File: src/rtl/mvb_fifo_rd_adapter_if.sv
// Handshake bundle between the adapter, the raw FIFO read port and the MVB sink.
// The master modport is the adapter's view; slave is the FIFO/sink environment.
interface mvb_fifo_rd_adapter_if #(
    parameter int REGIONS    = 4,
    parameter int ITEM_WIDTH = 8
);
    logic [REGIONS*ITEM_WIDTH-1:0] fifoDo;
    logic [REGIONS-1:0]            fifoDoVld;
    logic                          fifoEmpty;
    logic                          fifoRd;
    logic [REGIONS*ITEM_WIDTH-1:0] txData;
    logic [REGIONS-1:0]            txVld;
    logic                          txSrcRdy;
    logic                          txDstRdy;

    modport master (
        input  fifoDo, fifoDoVld, fifoEmpty, txDstRdy,
        output fifoRd, txData, txVld, txSrcRdy
    );

    modport slave (
        output fifoDo, fifoDoVld, fifoEmpty, txDstRdy,
        input  fifoRd, txData, txVld, txSrcRdy
    );
endinterface

File: src/rtl/mvb_fifo_rd_adapter.sv
// Turns a fixed-latency, non-FWFT FIFO read port into an MVB source with SRC/DST_RDY,
// using a credit-limited circular buffer that hides the read latency and drops empty words.
module mvb_fifo_rd_adapter #(
    parameter int REGIONS      = 4,
    parameter int ITEM_WIDTH   = 8,
    parameter int READ_LATENCY = 1,
    parameter int CNT_WIDTH    = 32
) (
    input  logic                   clk_i,
    input  logic                   rst_ni,
    mvb_fifo_rd_adapter_if.master  bus,
    output logic [CNT_WIDTH-1:0]   txWords_o
);

    localparam int DW    = REGIONS * ITEM_WIDTH;
    localparam int D     = READ_LATENCY + 1;
    localparam int PTR_W = $clog2(D);
    localparam int OCC_W = $clog2(D + 1);
    localparam int SUM_W = OCC_W + 1;
    localparam logic [PTR_W-1:0] LAST_PTR = PTR_W'(D - 1);

    logic [DW-1:0]           bufData_q [D];
    logic [REGIONS-1:0]      bufVld_q  [D];
    logic [PTR_W-1:0]        headPtr_q, headPtr_d;
    logic [PTR_W-1:0]        tailPtr_q, tailPtr_d;
    logic [OCC_W-1:0]        occ_q, occ_d;
    logic [READ_LATENCY-1:0] inFlight_q, inFlight_d;
    logic [CNT_WIDTH-1:0]    txWords_q, txWords_d;

    logic [SUM_W-1:0] inFlightCnt;
    logic [SUM_W-1:0] committed;
    logic             rdReq;
    logic             retValid;
    logic             wrEn;
    logic             popEn;

    always_comb begin
        inFlightCnt = '0;
        for (int i = 0; i < READ_LATENCY; i++) begin
            inFlightCnt = inFlightCnt + SUM_W'(inFlight_q[i]);
        end
    end

    // A read is only issued when the word it returns is guaranteed a free slot,
    // counting the slot freed by a pop in this same cycle.
    assign popEn     = bus.txSrcRdy && bus.txDstRdy;
    assign committed = SUM_W'(occ_q) + inFlightCnt - SUM_W'(popEn);
    assign rdReq     = rst_ni && !bus.fifoEmpty && (committed < SUM_W'(D));
    assign bus.fifoRd = rdReq;

    assign retValid = inFlight_q[READ_LATENCY-1];
    assign wrEn     = retValid && (bus.fifoDoVld != '0);

    assign bus.txSrcRdy = (occ_q != '0);
    assign bus.txData   = bufData_q[headPtr_q];
    assign bus.txVld    = bufVld_q[headPtr_q];
    assign txWords_o    = txWords_q;

    always_comb begin
        headPtr_d  = headPtr_q;
        tailPtr_d  = tailPtr_q;
        occ_d      = occ_q;
        txWords_d  = txWords_q;
        inFlight_d = READ_LATENCY'({inFlight_q, rdReq});

        if (wrEn) begin
            tailPtr_d = (tailPtr_q == LAST_PTR) ? '0 : tailPtr_q + 1'b1;
        end
        if (popEn) begin
            headPtr_d = (headPtr_q == LAST_PTR) ? '0 : headPtr_q + 1'b1;
            txWords_d = txWords_q + 1'b1;
        end
        if (wrEn && !popEn) begin
            occ_d = occ_q + 1'b1;
        end else if (!wrEn && popEn) begin
            occ_d = occ_q - 1'b1;
        end
    end

    always_ff @(posedge clk_i or negedge rst_ni) begin
        if (!rst_ni) begin
            headPtr_q  <= '0;
            tailPtr_q  <= '0;
            occ_q      <= '0;
            inFlight_q <= '0;
            txWords_q  <= '0;
        end else begin
            headPtr_q  <= headPtr_d;
            tailPtr_q  <= tailPtr_d;
            occ_q      <= occ_d;
            inFlight_q <= inFlight_d;
            txWords_q  <= txWords_d;
        end
    end

    // Payload storage is deliberately left unreset; occupancy alone qualifies it.
    always_ff @(posedge clk_i) begin
        if (wrEn) begin
            bufData_q[tailPtr_q] <= bus.fifoDo;
            bufVld_q[tailPtr_q]  <= bus.fifoDoVld;
        end
    end

    overflowCheck: assert property (@(posedge clk_i) disable iff (!rst_ni)
        !(wrEn && !popEn && (occ_q == OCC_W'(D))));

endmodule
File: src/flat_wrapper.sv
// flat-port wrapper written by rule: the top's interface ports become plain ports
module mvb_fifo_rd_adapter_flat 
#(
    parameter int REGIONS      = 4,
    parameter int ITEM_WIDTH   = 8,
    parameter int READ_LATENCY = 1,
    parameter int CNT_WIDTH    = 32
)
  (clk_i, rst_ni, txWords_o, bus_fifoDo, bus_fifoDoVld, bus_fifoEmpty, bus_txDstRdy, bus_fifoRd, bus_txData, bus_txVld, bus_txSrcRdy);
  mvb_fifo_rd_adapter_if #(.REGIONS(REGIONS), .ITEM_WIDTH(ITEM_WIDTH)) bus_i ();
  input  logic clk_i;
  input  logic rst_ni;
  output logic [CNT_WIDTH-1:0] txWords_o;
  input wire logic [$bits(bus_i.fifoDo)-1:0] bus_fifoDo;
  input wire logic [$bits(bus_i.fifoDoVld)-1:0] bus_fifoDoVld;
  input wire logic [$bits(bus_i.fifoEmpty)-1:0] bus_fifoEmpty;
  input wire logic [$bits(bus_i.txDstRdy)-1:0] bus_txDstRdy;
  output wire logic [$bits(bus_i.fifoRd)-1:0] bus_fifoRd;
  output wire logic [$bits(bus_i.txData)-1:0] bus_txData;
  output wire logic [$bits(bus_i.txVld)-1:0] bus_txVld;
  output wire logic [$bits(bus_i.txSrcRdy)-1:0] bus_txSrcRdy;
  assign bus_i.fifoDo = bus_fifoDo;
  assign bus_i.fifoDoVld = bus_fifoDoVld;
  assign bus_i.fifoEmpty = bus_fifoEmpty;
  assign bus_i.txDstRdy = bus_txDstRdy;
  assign bus_fifoRd = bus_i.fifoRd;
  assign bus_txData = bus_i.txData;
  assign bus_txVld = bus_i.txVld;
  assign bus_txSrcRdy = bus_i.txSrcRdy;
  mvb_fifo_rd_adapter #(.REGIONS(REGIONS), .ITEM_WIDTH(ITEM_WIDTH), .READ_LATENCY(READ_LATENCY), .CNT_WIDTH(CNT_WIDTH)) u_core (.clk_i(clk_i), .rst_ni(rst_ni), .bus(bus_i), .txWords_o(txWords_o));
endmodule
File: config.mk
export PLATFORM = asap7
export DESIGN_NAME = mvb_fifo_rd_adapter_flat
export DESIGN_NICKNAME = d
export VERILOG_FILES = /design/src/rtl/mvb_fifo_rd_adapter_if.sv /design/src/rtl/mvb_fifo_rd_adapter.sv /design/src/flat_wrapper.sv
export SDC_FILE = /design/constraint.sdc
export NUM_CORES = 1
export LEC_CHECK = 0
export BUFFER_PORTS_ARGS = -buffer_cell BUFx2_ASAP7_75t_R
export CAP_MARGIN = 20
export CORE_MARGIN = 1
export CORE_UTILIZATION = 35
export CORNER = TC
export CTS_CLUSTER_DIAMETER = 10
export DETAILED_ROUTE_END_ITERATION = 7
export HOLD_SLACK_MARGIN = 6.0
export PLACE_DENSITY = 0.6
export SETUP_SLACK_MARGIN = 40.0
export SLEW_MARGIN = 20
export SYNTH_ARGS = -nofsm -noshare
export SYNTH_HDL_FRONTEND = slang
export SYNTH_SLANG_ARGS = --single-unit
export TNS_END_PERCENT = 20
File: constraint.sdc
# times in ps, capacitances in fF
create_clock -name clk_i -period 430 [get_ports clk_i]
set_input_delay 86 -clock clk_i [delete_from_list [all_inputs] [get_ports clk_i]]
set_output_delay 86 -clock clk_i [all_outputs]
set_load 10 [all_outputs]
# Yosys cells after proc, flatten, opt, wreduce, memory -nomap -nowiden
# Memory sizes are Yosys's and may differ from the RTL's.
# Cells that the tools add are included.
totals:
  n_memories: 2
  register_bits: 37
  out_inout_bits: 70
  ramBits: 72
  word_cells: 33
  in_bits: 40
memory_table:
  columns: ["name", "depth", "word_bits", "rd", "rd_ports_with_merged_regs", "write_ports", "line", "text"]
  rows:
  - ["u_core.bufData_q", 2, 32, 1, 0, 1, "mvb_fifo_rd_adapter.sv:22", "logic [DW-1:0] bufData_q [D];"]
  - ["u_core.bufVld_q", 2, 4, 1, 0, 1, "mvb_fifo_rd_adapter.sv:23", "logic [REGIONS-1:0] bufVld_q [D];"]
classes:
  n_lt_le_gt_ge: 1
  muxes: 6
  n_reduce_logical: 12
  add_sub_neg: 7
ops:
  columns: ["cell", "count"]
  rows:
  - ["32-bit by 1-bit adder with 32-bit output, second input constant", 1]
  - ["1-bit logical AND", 6]
  - ["1-bit 2-to-1 mux", 4]
  - ["2-bit 2-to-1 mux", 2]
  - ["2-bit nonzero test", 2]
  - ["4-bit nonzero test", 1]
  - ["2-bit by 1-bit adder with 3-bit output", 1]
  - ["1-bit logical NOT", 3]
  - ["3-bit by 2-bit less-than comparator with 1-bit output, second input constant", 1]
  - ["3-bit by 1-bit subtractor with 3-bit output", 1]
  - ["1-bit adder, second input constant", 2]
  - ["2-bit by 1-bit adder with 2-bit output, second input constant", 1]
  - ["2-bit by 1-bit subtractor with 2-bit output, second input constant", 1]

# Longest topological paths before layout
# Gate-level depths: netlist (run 1).
depth:
  word_depth: 6
  ltp_mapped: 7
  depth_no_buf: 5

# Least setup slack after synthesis (run 1)
# No wires, ideal clock.
synth_path:
  path_type: "register to register"
  start: "register u_core.occ_q[0]"
  end: "register u_core.txWords_q[29], in the netlist u_core.txWords_o[29]"
  setup_time_ps: 26.1
  required_ps: 403.9
  t_arrival_ps: 305.5
  stages_incl_launch_ff: 7
  setup_slack_ps: 98.4
  path_cell_list: "DFFASRHQNx1 AND2x4 OR5x1 BUFx6f OR5x2 OR5x1 XNOR2x1"
synth_between:
  elab_chain_cells: 2
synth_rtl:
  columns: ["element", "line", "text"]
  rows:
  - ["start, declared", "mvb_fifo_rd_adapter.sv:26", "logic [OCC_W-1:0] occ_q, occ_d;"]
  - ["start signal, assigned", "mvb_fifo_rd_adapter.sv:84", "occ_q <= '0;"]
  - ["start signal, assigned", "mvb_fifo_rd_adapter.sv:90", "occ_q <= occ_d;"]
  - ["2-bit nonzero test", "mvb_fifo_rd_adapter.sv:54", "assign bus.txSrcRdy = (occ_q != '0);"]
  - ["1-bit logical AND", "mvb_fifo_rd_adapter.sv:46", "assign popEn = bus.txSrcRdy && bus.txDstRdy;"]
  - ["end signal, assigned", "mvb_fifo_rd_adapter.sv:92", "txWords_q <= txWords_d;"]
  - ["end, declared", "mvb_fifo_rd_adapter.sv:28", "logic [CNT_WIDTH-1:0] txWords_q, txWords_d;"]
# Every way passes these cells.
# A chain may end at the register's enable or synchronous reset.

# Final worst setup path (run 1)
layout_path:
  start: "register u_core.headPtr_q"
  end: "output bus_txData[18]"
layout_between:
  elab_chain_cells: 1
layout_rtl:
  columns: ["element", "line", "text"]
  rows:
  - ["start, declared", "mvb_fifo_rd_adapter.sv:24", "logic [PTR_W-1:0] headPtr_q, headPtr_d;"]
  - ["start signal, assigned", "mvb_fifo_rd_adapter.sv:88", "headPtr_q <= headPtr_d;"]
  - ["memory read 2 x 32 bit", null, null]
  - ["end, declared", "flat_wrapper.sv:19", "output wire logic [$bits(bus_i.txData)-1:0] bus_txData;"]
# Every way passes these cells.

==> results summary, run 1 <==
Row generation in the floorplan step produced 52 rows. The final worst clock skew is around 6.6 ps. The startpoint identified for the worst register-to-register timing path is u_core.occ_q[0].

TritonCTS built the clock tree. The number of buffers inserted during clock tree synthesis came out at 9. The total iterations of the first detailed-routing run is 2.

The launching element type of the critical path is a register. The startpoint of the tightest hold check path is rst_ni. No sink is reached through more buffers than the 2 on the longest clock path. The startpoint of the most critical setup path is u_core.headPtr_q. The first global-routing pass estimated roughly 2200 um of wire. After layout, the minimum clock period comes to roughly 380 ps. Detailed placement finished with a half-perimeter wire length of between 900 and 1000 um.

The latest clock arrival within the worst-skew pair came out at about 70 ps. The per-instance average area after synthesis is around 0.14 um2. The maximum fanout along the worst path came out at 44. Data on the critical path arrives at its endpoint at approximately 290 ps. The average wire per standard cell is 1.767 um. The number of buffers inserted to repair setup after CTS came out at 0. The endpoint of the lowest-slack register-to-register path is u_core.txWords_o[30]. For this design the top-level I/O count stands at 110. The internal power of the cells totals between 0.9 and 1 mW.

Setup violations remaining at the end of the flow were counted as 0. The cell sitting at the root of the clock tree is a BUFx4. The total routing usage reported by global routing came out at under 10%. The count of mapped cells out of synthesis is between 500 and 600. STA classifies the critical path endpoint as an output pin.

The final weighted congestion in routability-driven placement came out at approximately 0.54. The part of the power in the clock network is a little under an eighth. The remaining global-route overflow came out at 0. The final max-slew violation count is 0. The reported net switching power is between 0.8 and 0.9 mW. The DRC violation total after the first TritonRoute iteration is just under 100.

The height of the die is around 16 um. The net switching fraction of the power is between 40% and 50%. The total number of yosys warnings is 1. The flip-flop and latch count after synthesis came out at 109. The total wire length came out at 1362 um. The classification of the worst-slack hold path is input port to register.

The leakage dissipation came out at ~60 nW. The max capacitance violation total came out at 0. After synthesis, the netlist uses 23 different library cells. The setup total negative slack came out at 0 ps. The vias after detailed routing is between 4,000 and 5,000.

The share of synthesized area occupied by flip-flops and latches is between 40% and 50%. The core region is 200.9 um2. The total number of H-tree levels is 3.

The share of total power dissipated in sequential elements is roughly a third. Gates resized during post-CTS repair numbered 1. After detailed routing, the number of vias per cell comes to between 6 and 7. The tightest slew margin relative to the limit came out at 40.84%.

The count of buffers added on input and output ports is 109. The count of nets left with antenna violations once routing finished came out at 0. The areal power density over the cells came out at approximately 21,000 mW/mm2.

The synthesized area is 71.97 um2. The depth of the worst register-to-register path is 5. The power share of the combinational group is between 50% and 60%. The run finished with clean final reports.

Setup repair after global routing left no endpoint under its margin. The M3 routed wirelength is 621 um. The die covers 267.0 um2. The initial core utilization came out at 35.82%. The register clock-pin slew on the reported worst setup and hold paths came out at between 30 and 40 ps. The critical path in this run is classified as register to output pin. The area added between synthesis and finish is 19.14%.

The final routed DRC violation total is 0. 0 antenna diodes ended up in the layout. The final-stage net count came out at 702. The total number of clock tree sinks came out at 109. In this run the top signal layer used is M5. The die outline width is 16.34 um. The instance count after placement with tap cells included is 755. The worst-case IR drop observed on VDD is around 0.0055 V. The final cell utilization of the core came out at 42.68%. The count of placed standard cells in the final layout, fillers left out is between 700 and 800. The most critical setup path has its endpoint at bus_txData[18].

Timing would allow up to 2652 MHz. The count of endpoints failing hold in the final timing report came out at 0. The largest net degree at the start of global routing is 73. The layout cell share with drive strength beyond 1 came out at a little under a third. The via count of the first global-routing pass came out at between 4,000 and 5,000. The total of hold buffers inserted after clock tree synthesis is 0. The wire length the detailed router placed on M2 came out at 541 um. The completed layout was analyzed and its total power is roughly 1.8 mW. The part of the cycle the worst path needs came out at between 80 and 90%. The slew at the pin with the worst max-slew slack came out at roughly 190 ps. The setup check on the worst reg-to-reg path leaves a slack of ~66 ps. The total length of routed M4 wires came out at roughly 120 um. The required arrival time at the worst endpoint came out at about 340 ps.
-- layout by cell type, fill, tap and decap left out, types with 2 or more instances in the layout --
cell type and count:
OR4x2 3, DFFHQNx1 72, BUFx4 9, BUFx2 109, OR5x1 7, OA21x2 38
NOR2x1 81, AO21x1 75, XNOR2x2 32, OR3x1 14, DFFASRHQNx1 37, BUFx5 2
BUFx24 2, INVx1 74, NAND2x1 37, AND3x1 4, AND2x2 2, OR4x1 16
BUFx3 2, XNOR2x1 4, BUFx6f 2, TIEHIx1 37
-- layout make-up --
cell class | count | area (um2)
timing repair buffer | 114 | 8.529
tap | 104 | 3.033
clock buffer | 12 | 1.910
fill | 1016 | 115.2
tie | 37 | 1.618
inverter | 74 | 3.237
sequential | 109 | 35.02
clock inverter | 4 | 0.7144
multi-input combinational | 317 | 31.68
-- through the flow --
step	instance area [um2]	worst slack [ps]	hold slack, ps
after CTS	85.73	43.83	28.67
after detailed placement	83.09	57.09	71.57
after global routing	85.75	44.82	25.90
after floorplan	73.54	98.37	64.84
final	85.75	52.99	30.43
after global placement	83.09	62.45	71.65
-- cells in the mapped netlist, drive strengths merged --
cell        n  area, um2
AND2        3     0.3208
AND3        4     0.3499
AO21       75      6.561
AOI211      1     0.1750
BUF        26      1.983
DFFASRHQN  37      14.03
DFFHQN     72      21.00
INV        74      3.237
NAND2      37      3.237
NOR2       81      7.086
OA21       38      3.878
OR2         1    0.08748
OR3        14      1.225
OR4        19      1.983
OR5         8     0.9477
TIEHI       1    0.04374
XNOR2      36      5.832
-- power groups by stage --
stage	registers, mW	logic, mW	clock network [mW]
2_1_floorplan	0.610	0.815	0
3_3_place_gp	0.618	0.955	0
3_5_place_dp	0.622	0.963	0
4_1_cts	0.609	0.966	0.211
5_1_grt	0.617	0.994	0.219
6_report	0.609	0.958	0.207
-- registers in the layout, summed over array words and instances (netlist names) --
signal	flops
u_core.headPtr_q	1
u_core.bufVld_q	8
u_core.txWords_o	32
u_core.bufData_q	64
u_core.tailPtr_q	1
u_core.occ_q	2
u_core.inFlight_q	1
-- metal layers --
layer / up-vias / track usage, %
M2: 2544 / 13.52
M3: 233 / 12.02
M7: - / 0
M1: 1904 / -
M4: 64 / 2.460
M5: 0 / 2.800
M6: 0 / 0
-- critical path: stages (launching register included) --
cell	delay, ps
DFFASRHQNx1	66
BUFx5	50
NAND2x1	29
OA21x2	25
BUFx2	37
-- logic make-up (layout without fill, tap and decap cells) --
family | Yosys count | count (layout) | synth area share [%]
other | 1 | 37 | 0.06078
flip-flops | 109 | 109 | 48.66
AND/OR/NAND/NOR | 167 | 167 | 21.17
buffers and inverters | 100 | 204 | 7.253
XOR/XNOR | 36 | 36 | 8.104
AO/OA/AOI/OAI | 114 | 114 | 14.75
-- how the worst min path moves through the flow --
stage                                   end  slack [ps]  depth (start not counted)
detailed placement  u_core.bufData_q[1][13]          72                          2
CTS                       u_core.inFlight_q          29                          3
global route              u_core.inFlight_q          26                          2
floorplan                  u_core.headPtr_q          65                          0
global placement    u_core.bufData_q[1][15]          72                          2
finish                    u_core.inFlight_q          30                          2
(Power assumes the default switching activity.)
==> inputs of run 2 (changes only) <==
--- a/config.mk
+++ b/config.mk
@@ -7,6 +7,7 @@
 export LEC_CHECK = 0
 export BUFFER_PORTS_ARGS = -buffer_cell BUFx2_ASAP7_75t_R
 export CAP_MARGIN = 20
+export CORE_ASPECT_RATIO = 1.1
 export CORE_MARGIN = 1
 export CORE_UTILIZATION = 35
 export CORNER = TC
==> results summary, run 2 (synthesis results as in run 1) <==
The total routing usage reported by global routing came out at under 10%. Once the clock tree was built, the resizer swapped 0 gates to a different size. The core outline area is around 200 um2.

The layout cell share with drive strength beyond 1 is about 31%. The first global-routing pass estimated between 2000 and 2500 um of wire. The via count of the first global-routing pass is approximately 4,600.

The tightest slew margin relative to the limit is approximately a third. The final routed DRC violation total came out at 0. The DRC violation total after the first TritonRoute iteration came out at roughly 110. In the final routing, the length of wire on M2 measures between 500 and 600 um.

The part of the cycle the worst path needs is ~90%. The required arrival time at the worst endpoint came out at around 340 ps. In this run the power density over the cells is roughly 20,000 mW/mm2.

The filler cell count is approximately 1,000. Detailed placement finished with a half-perimeter wire length of 982.4 um. The area growth from synthesis to layout is 20.00%. Broken down by cell family, the worst path's largest delay share belongs to buffers and inverters. The total of hold buffers inserted after clock tree synthesis is 0. The tree is rooted in a BUFx4. For this block, the routed nets add up to approximately 1400 um of wire.

The depth of the worst register-to-register path came out at 5. On the critical path, the stage with the largest delay is an instance of DFFASRHQNx1. Setup repair after global routing left no endpoint under its margin. The category of the worst setup path capture point is an output pin.

Buffers added to address setup during post-CTS repair amount to 0. The final-layout worst hold slack is about 30 ps. In this run the deepest clock path goes through 2 buffers. The CTS tree is built. The die outline width came out at between 15 and 20 um. The count of port buffers added during placement is 109.

The biggest cell delay along the critical path is around 70 ps. For the final routed database, the setup TNS stands at 0 ps. The detail route stage leaves a number of antenna-violating nets equal to 0. The row count is between 50 and 60. The flow ran to the end, and the final reports show no timing, DRC or antenna violations. The arrival time reported for the critical path endpoint is slightly below 300 ps. The number of logic stages on the critical path including buffering is 4.

The height of the die is ~17 um. The remaining global-route overflow came out at 0. The final max-slew violation count is 0. The combined flip-flop and latch cell area came out at 35.02 um2. The total length of routed M4 wires is 99 um. The total area of multi-input combinational cells came out at 31.68 um2. The number of buffers inserted during clock tree synthesis came out at 9. The number of flip-flops in the largest register is 64. The initial core utilization is 35.61%. The slew at the pin with the worst max-slew slack is between 200 and 250 ps. The post-route minimum period is around 380 ps. The detail-routed via count per cell is slightly above 6. The critical path buffer and inverter count came out at 2. The maximum clock frequency came out at approximately 2600 MHz. The final worst clock skew came out at around 6.3 ps. For this design, the sink count on the clock tree is 109. Max-cap violations in this run came to 0.

The register clock-pin slew on the reported worst setup and hold paths is about 33 ps. Counting flops per register, the top entry is u_core.bufData_q. The classification of the worst-slack hold path is input port to register. The die area is between 200 and 300 um2. The final layout contains 703 nets. Entering global routing, the biggest net connects 73 pins. The antenna cell count is 0. Leaving out fill and tap cells, the most frequent cell in the layout is BUFx2.

The average wire per standard cell came out at around 1.8 um. CTS built an H-tree with a depth of 3. The final weighted congestion in routability-driven placement is 0.5158. The launching element type of the critical path is a register. The peak supply drop is roughly 0.0045 V.

The top-level port count came out at 110. The first TritonRoute pass finished after 3 iterations. Detailed routing placed a total of 660 um of wire on M3. The maximum fanout along the worst path came out at 54. The worst hold path depth is 2. For this block, the via count after detailed routing is 4,750.

The count of endpoints failing hold in the final timing report is 0. By startpoint and endpoint, the worst setup path is classified as register to output pin. For the worst-skew pair, the clock arrives at the later sink with an insertion delay of between 70 and 80 ps. The final count of negative-setup-slack endpoints came out at 0.

In the layout the commonest cells are BUFx2 (109), NOR2x1 (81), AO21x1 (75). The leakage dissipation came out at 59.59 nW. Walking the worst path, the cells encountered are BUFx10 -> NAND2x1 -> OA21x2 -> BUFx2.
==> run 2: cell count changes in the layout (fill, tap and decap cells not counted) <==
cell and change:
BUFx10 +1, BUFx5 -2, BUFx3 +1, INVx8 -1
CKINVDCx5p33 +3, BUFx24 -1
==> run 2: path summary, 6_finish.rpt <==
path	endpoint	startpoint	slack, ps
min in group asynchronous	u_core.inFlight_q	rst_ni	42
max reg2reg	u_core.txWords_o[30]	u_core.occ_q[0]	85
max in group asynchronous	u_core.txWords_o[29]	rst_ni	355
min	u_core.inFlight_q	rst_ni	30
max	bus_txVld[0]	u_core.headPtr_q	48
min reg2reg	u_core.bufData_q[1][13]	u_core.bufData_q[1][13]	71
==> run 2: worst register-to-register path, stage delays in order, from the launching register on <==
cell and delay, ps:
DFFASRHQNx1 86, AND2x4 32, OR5x1 62, OR5x1 80, OR3x1 40, XNOR2x2 29
==> run 2: area by class of cell <==
class / instances / share of cell area, %
clock inverter: 6 / 1.773
clock buffer: 10 / 1.570
timing repair buffer: 115 / 10.08
tap: 110 / 3.714
inverter: 74 / 3.748
sequential: 109 / 40.55
tie: 37 / 1.874
multi-input combinational: 317 / 36.69
==> run 2: per-layer routing <==
| metal | track usage [%] | share of wire (%) | up-vias |
|---|---|---|---|
| M4 | 2.038 | 7.3 | 75 |
| M2 | 14.07 | 39 | 2545 |
| M1 | - | - | 1908 |
| M3 | 12.35 | 48 | 222 |
| M7 | 0 | 0 | - |
| M6 | 0 | 0 | 0 |
| M5 | 2.508 | 4.9 | 0 |
==> run 2: per-stage QoR <==
| step | power (mW) | util (%) | std cells | cell area [um2] | setup slack (ps) |
|---|---|---|---|---|---|
| global route | 1.811 | 42.73 | 778 | 86.36 | 41.84 |
| floorplan | 1.425 | - | 563 | 73.54 | 98.37 |
| CTS | 1.765 | 42.71 | 778 | 86.30 | 56.13 |
| finish | 1.753 | 42.73 | 778 | 86.36 | 47.96 |
| detailed placement | 1.585 | 41.28 | 762 | 83.41 | 77.17 |
| global placement | 1.574 | 41.28 | 762 | 83.41 | 81.96 |
==> run 2: power by group <==
group | switching, mW | internal [mW]
clock | 0.114 | 0.0719
sequential | 0.107 | 0.502
combinational | 0.602 | 0.356
total | 0.823 | 0.930
==> inputs of run 3 (changes only) <==
--- a/config.mk
+++ b/config.mk
@@ -13,6 +13,7 @@
 export CORNER = TC
 export CTS_CLUSTER_DIAMETER = 10
 export DETAILED_ROUTE_END_ITERATION = 7
+export GPL_TIMING_DRIVEN = 0
 export HOLD_SLACK_MARGIN = 6.0
 export PLACE_DENSITY = 0.6
 export SETUP_SLACK_MARGIN = 40.0
==> constraint.sdc (replaced) <==
# times in ps, capacitances in fF
create_clock -name clk_i -period 430 [get_ports clk_i]
set_input_delay 86 -clock clk_i [delete_from_list [all_inputs] [get_ports clk_i]]
set_output_delay 86 -clock clk_i [all_outputs]
set_load 1 [all_outputs]
==> results summary, run 3 (synthesis results as in run 1) <==
The run finished with clean final reports. The overall power after layout came out at about 1.4 mW. The M4 track utilization from global routing is 2.156%. The proportion of power drawn by flip-flops and latches came out at between 40% and 50%. The total routing usage reported by global routing came out at 6.914%. The clock network is responsible for 14.2% of the overall power. The setup total negative slack came out at 0 ps. During placement, the flow inserted port buffers numbering 109. The via count of the first global-routing pass is around 5,000. The depth of the worst register-to-register path is 6. The final-stage net count came out at ~720. The detailed placement HPWL came out at 1097 um.

The layout cell share with drive strength beyond 1 is 33.28%. The final weighted congestion in routability-driven placement is between 0.5 and 0.6. The final max-slew violation count is 0. The post-route minimum period came out at roughly 360 ps.

The tightest slew margin relative to the limit came out at a little under half. The worst hold path belongs to the class input port to register. The number of buffers inserted to repair setup after CTS is 0. From bottom edge to top edge, the die measures about 17 um.

The critical path in this run is classified as register to output pin. The first detailed-routing pass ran for 4 iterations. The endpoint of the lowest-slack register-to-register path is u_core.txWords_o[17]. STA classifies the critical path startpoint as a register. The register clock-pin slew on the reported worst setup and hold paths is ~35 ps. The core outline area is 202.1 um2. The detailed router finished its first iteration with 58 violations.

The register with the most flip-flops in the layout has between 60 and 70 of them. Counting instances, the worst hold path has a depth of 2. Buffers inserted during clock tree synthesis total 9. The post-route antenna net violation count is 0. The die outline width is ~16 um. Combinational logic is responsible for about 43% of the overall power. The M2 layer usage reported by global route came out at between 10 and 15%. The instance count after placement with tap cells included is between 700 and 800. The required arrival time at the worst endpoint came out at between 300 and 400 ps.

The arrival time reported for the critical path endpoint is 278 ps. The final-layout worst hold slack is approximately 33 ps. The final cell utilization of the core is 43.28%. The register with the most flip-flops in the final layout is u_core.bufData_q. Static timing analysis puts the maximum clock frequency at 2744 MHz. Setup violations remaining at the end of the flow were counted as 0. The root buffer selected by CTS is BUFx4.

The die area is 267.0 um2. The final routed DRC violation total is 0. The leakage dissipation is between 60 and 70 nW. The part of the cycle the worst path needs came out at a little over four fifths.

For hold timing, the worst endpoint is u_core.bufData_q[1][19]. The area growth from synthesis to layout is 21.52%. The library cells used most frequently in the layout, excluding fill and tap cells, are BUFx2 (133), NOR2x1 (81), AO21x1 (75).

In this run the number of H-tree levels came out at 3. STA classifies the critical path endpoint as an output pin. The flop-to-flop setup slack is between 80 and 90 ps. The first global-routing pass estimated between 2000 and 2500 um of wire. At the pin with the least slew margin, the transition time is about 170 ps.

The antenna cell count came out at 0. Global routing consumed, on the M3 layer, 14.25% of the routing resources. Setup repair after global routing left no endpoint under its margin. The worst hold path begins at bus_fifoDo[19].

The latest clock arrival within the worst-skew pair is slightly below 70 ps. The reported net switching power is just under 0.5 mW. The detail-routed via count per cell is roughly 6.1. The total wire length came out at between 1000 and 1500 um. The most common library cell in the layout ignoring fill and taps is BUFx2.

The vias after detailed routing is 4,901. The average wire per standard cell came out at around 1.9 um. The total of hold buffers inserted after clock tree synthesis is 0. Of all nets on the critical path, the largest fanout is 10. The top-level port count is 110. TritonCTS built the clock tree. The final worst clock skew is 6.006 ps. The count of endpoints failing hold in the final timing report was 0. M2 is the most crowded layer. After clock tree synthesis, the repair step resized 0 gates. The filler cell count came out at a little over 1,000. The total number of clock tree sinks is approximately 110. For this design the ratio of total power to cell area is approximately 16,000 mW/mm2. The internal cell power came out at 0.9500 mW. IR analysis of the VDD net gives a maximum drop of 0.003290 V. The largest net degree at the start of global routing came out at 39. The net switching fraction of the power came out at about a third. The max capacitance violation total is 0. In this run the critical register-to-register path is launched from u_core.occ_q[0]. The row count came out at 55. Excluding fillers, the count of instances in the completed layout stands at roughly 800. The remaining global-route overflow came out at 0.

The initial core utilization is roughly 36%. The worst-case clock buffer depth came out at 2.
## run 3: cell count changes in the layout (fill, tap and decap cells not counted), sizes merged
cell | previous run | this run
INV | 76 | 77
CKINVDC | 4 | 2
BUF | 125 | 146
## run 3: power by group through the flow
stage          clock (mW)  sequential, mW  combinational, mW
5_1_grt             0.217           0.617              0.657
4_1_cts             0.208           0.609              0.629
2_1_floorplan           0           0.610              0.462
6_report            0.203           0.608              0.621
3_5_place_dp            0           0.622              0.627
3_3_place_gp            0           0.618              0.621
## run 3: worst max-delay path by stage
| stage | startpoint | endpoint | slack (ps) | cells past startpoint |
|---|---|---|---|---|
| after floorplan | u_core.occ_q[0] | u_core.txWords_o[17] | 99 | 6 |
| after global placement | bus_txDstRdy | u_core.txWords_o[17] | 73 | 7 |
| after detailed placement | bus_txDstRdy | u_core.txWords_o[17] | 71 | 7 |
| after CTS | u_core.headPtr_q | bus_txData[3] | 61 | 5 |
| after global routing | u_core.headPtr_q | bus_txData[3] | 49 | 5 |
| final | u_core.headPtr_q | bus_txData[25] | 66 | 5 |
## run 3: per-layer routing
metal	part of all wire [%]	wire length, um	vias to the layer above
M6	0	0	0
M2	38	558	2641
M3	49	729	242
M7	0	0	-
M1	-	-	1946
M4	8.5	126	72
M5	5.0	74	0
## run 3: critical path, stage by stage, from the launching register on
cell and delay, ps:
DFFASRHQNx1 60, BUFx2 35, BUFx2 46, NAND2x1 23
OA21x2 24, BUFx2 18
## run 3: stage by stage
stage / instance area, um2 / setup slack [ps]
floorplan: 73.54 / 98.98
global placement: 84.70 / 72.87
detailed placement: 84.70 / 70.63
CTS: 87.45 / 60.90
global route: 87.45 / 48.79
finish: 87.45 / 65.58
## run 3: final cells by class
| type | instances | area, um2 | share of cell area [%] |
|---|---|---|---|
| tie cells | 37 | 1.618 | 1.851 |
| clock buffers | 11 | 1.793 | 2.051 |
| clock inverters | 5 | 0.9623 | 1.100 |
| inverters | 74 | 3.237 | 3.701 |
| multi-input cells | 317 | 31.68 | 36.23 |
| repair buffers | 109 | 7.946 | 9.086 |
| plain buffers | 26 | 1.983 | 2.267 |
| well taps | 110 | 3.208 | 3.668 |
| flip-flops and latches | 109 | 35.02 | 40.05 |
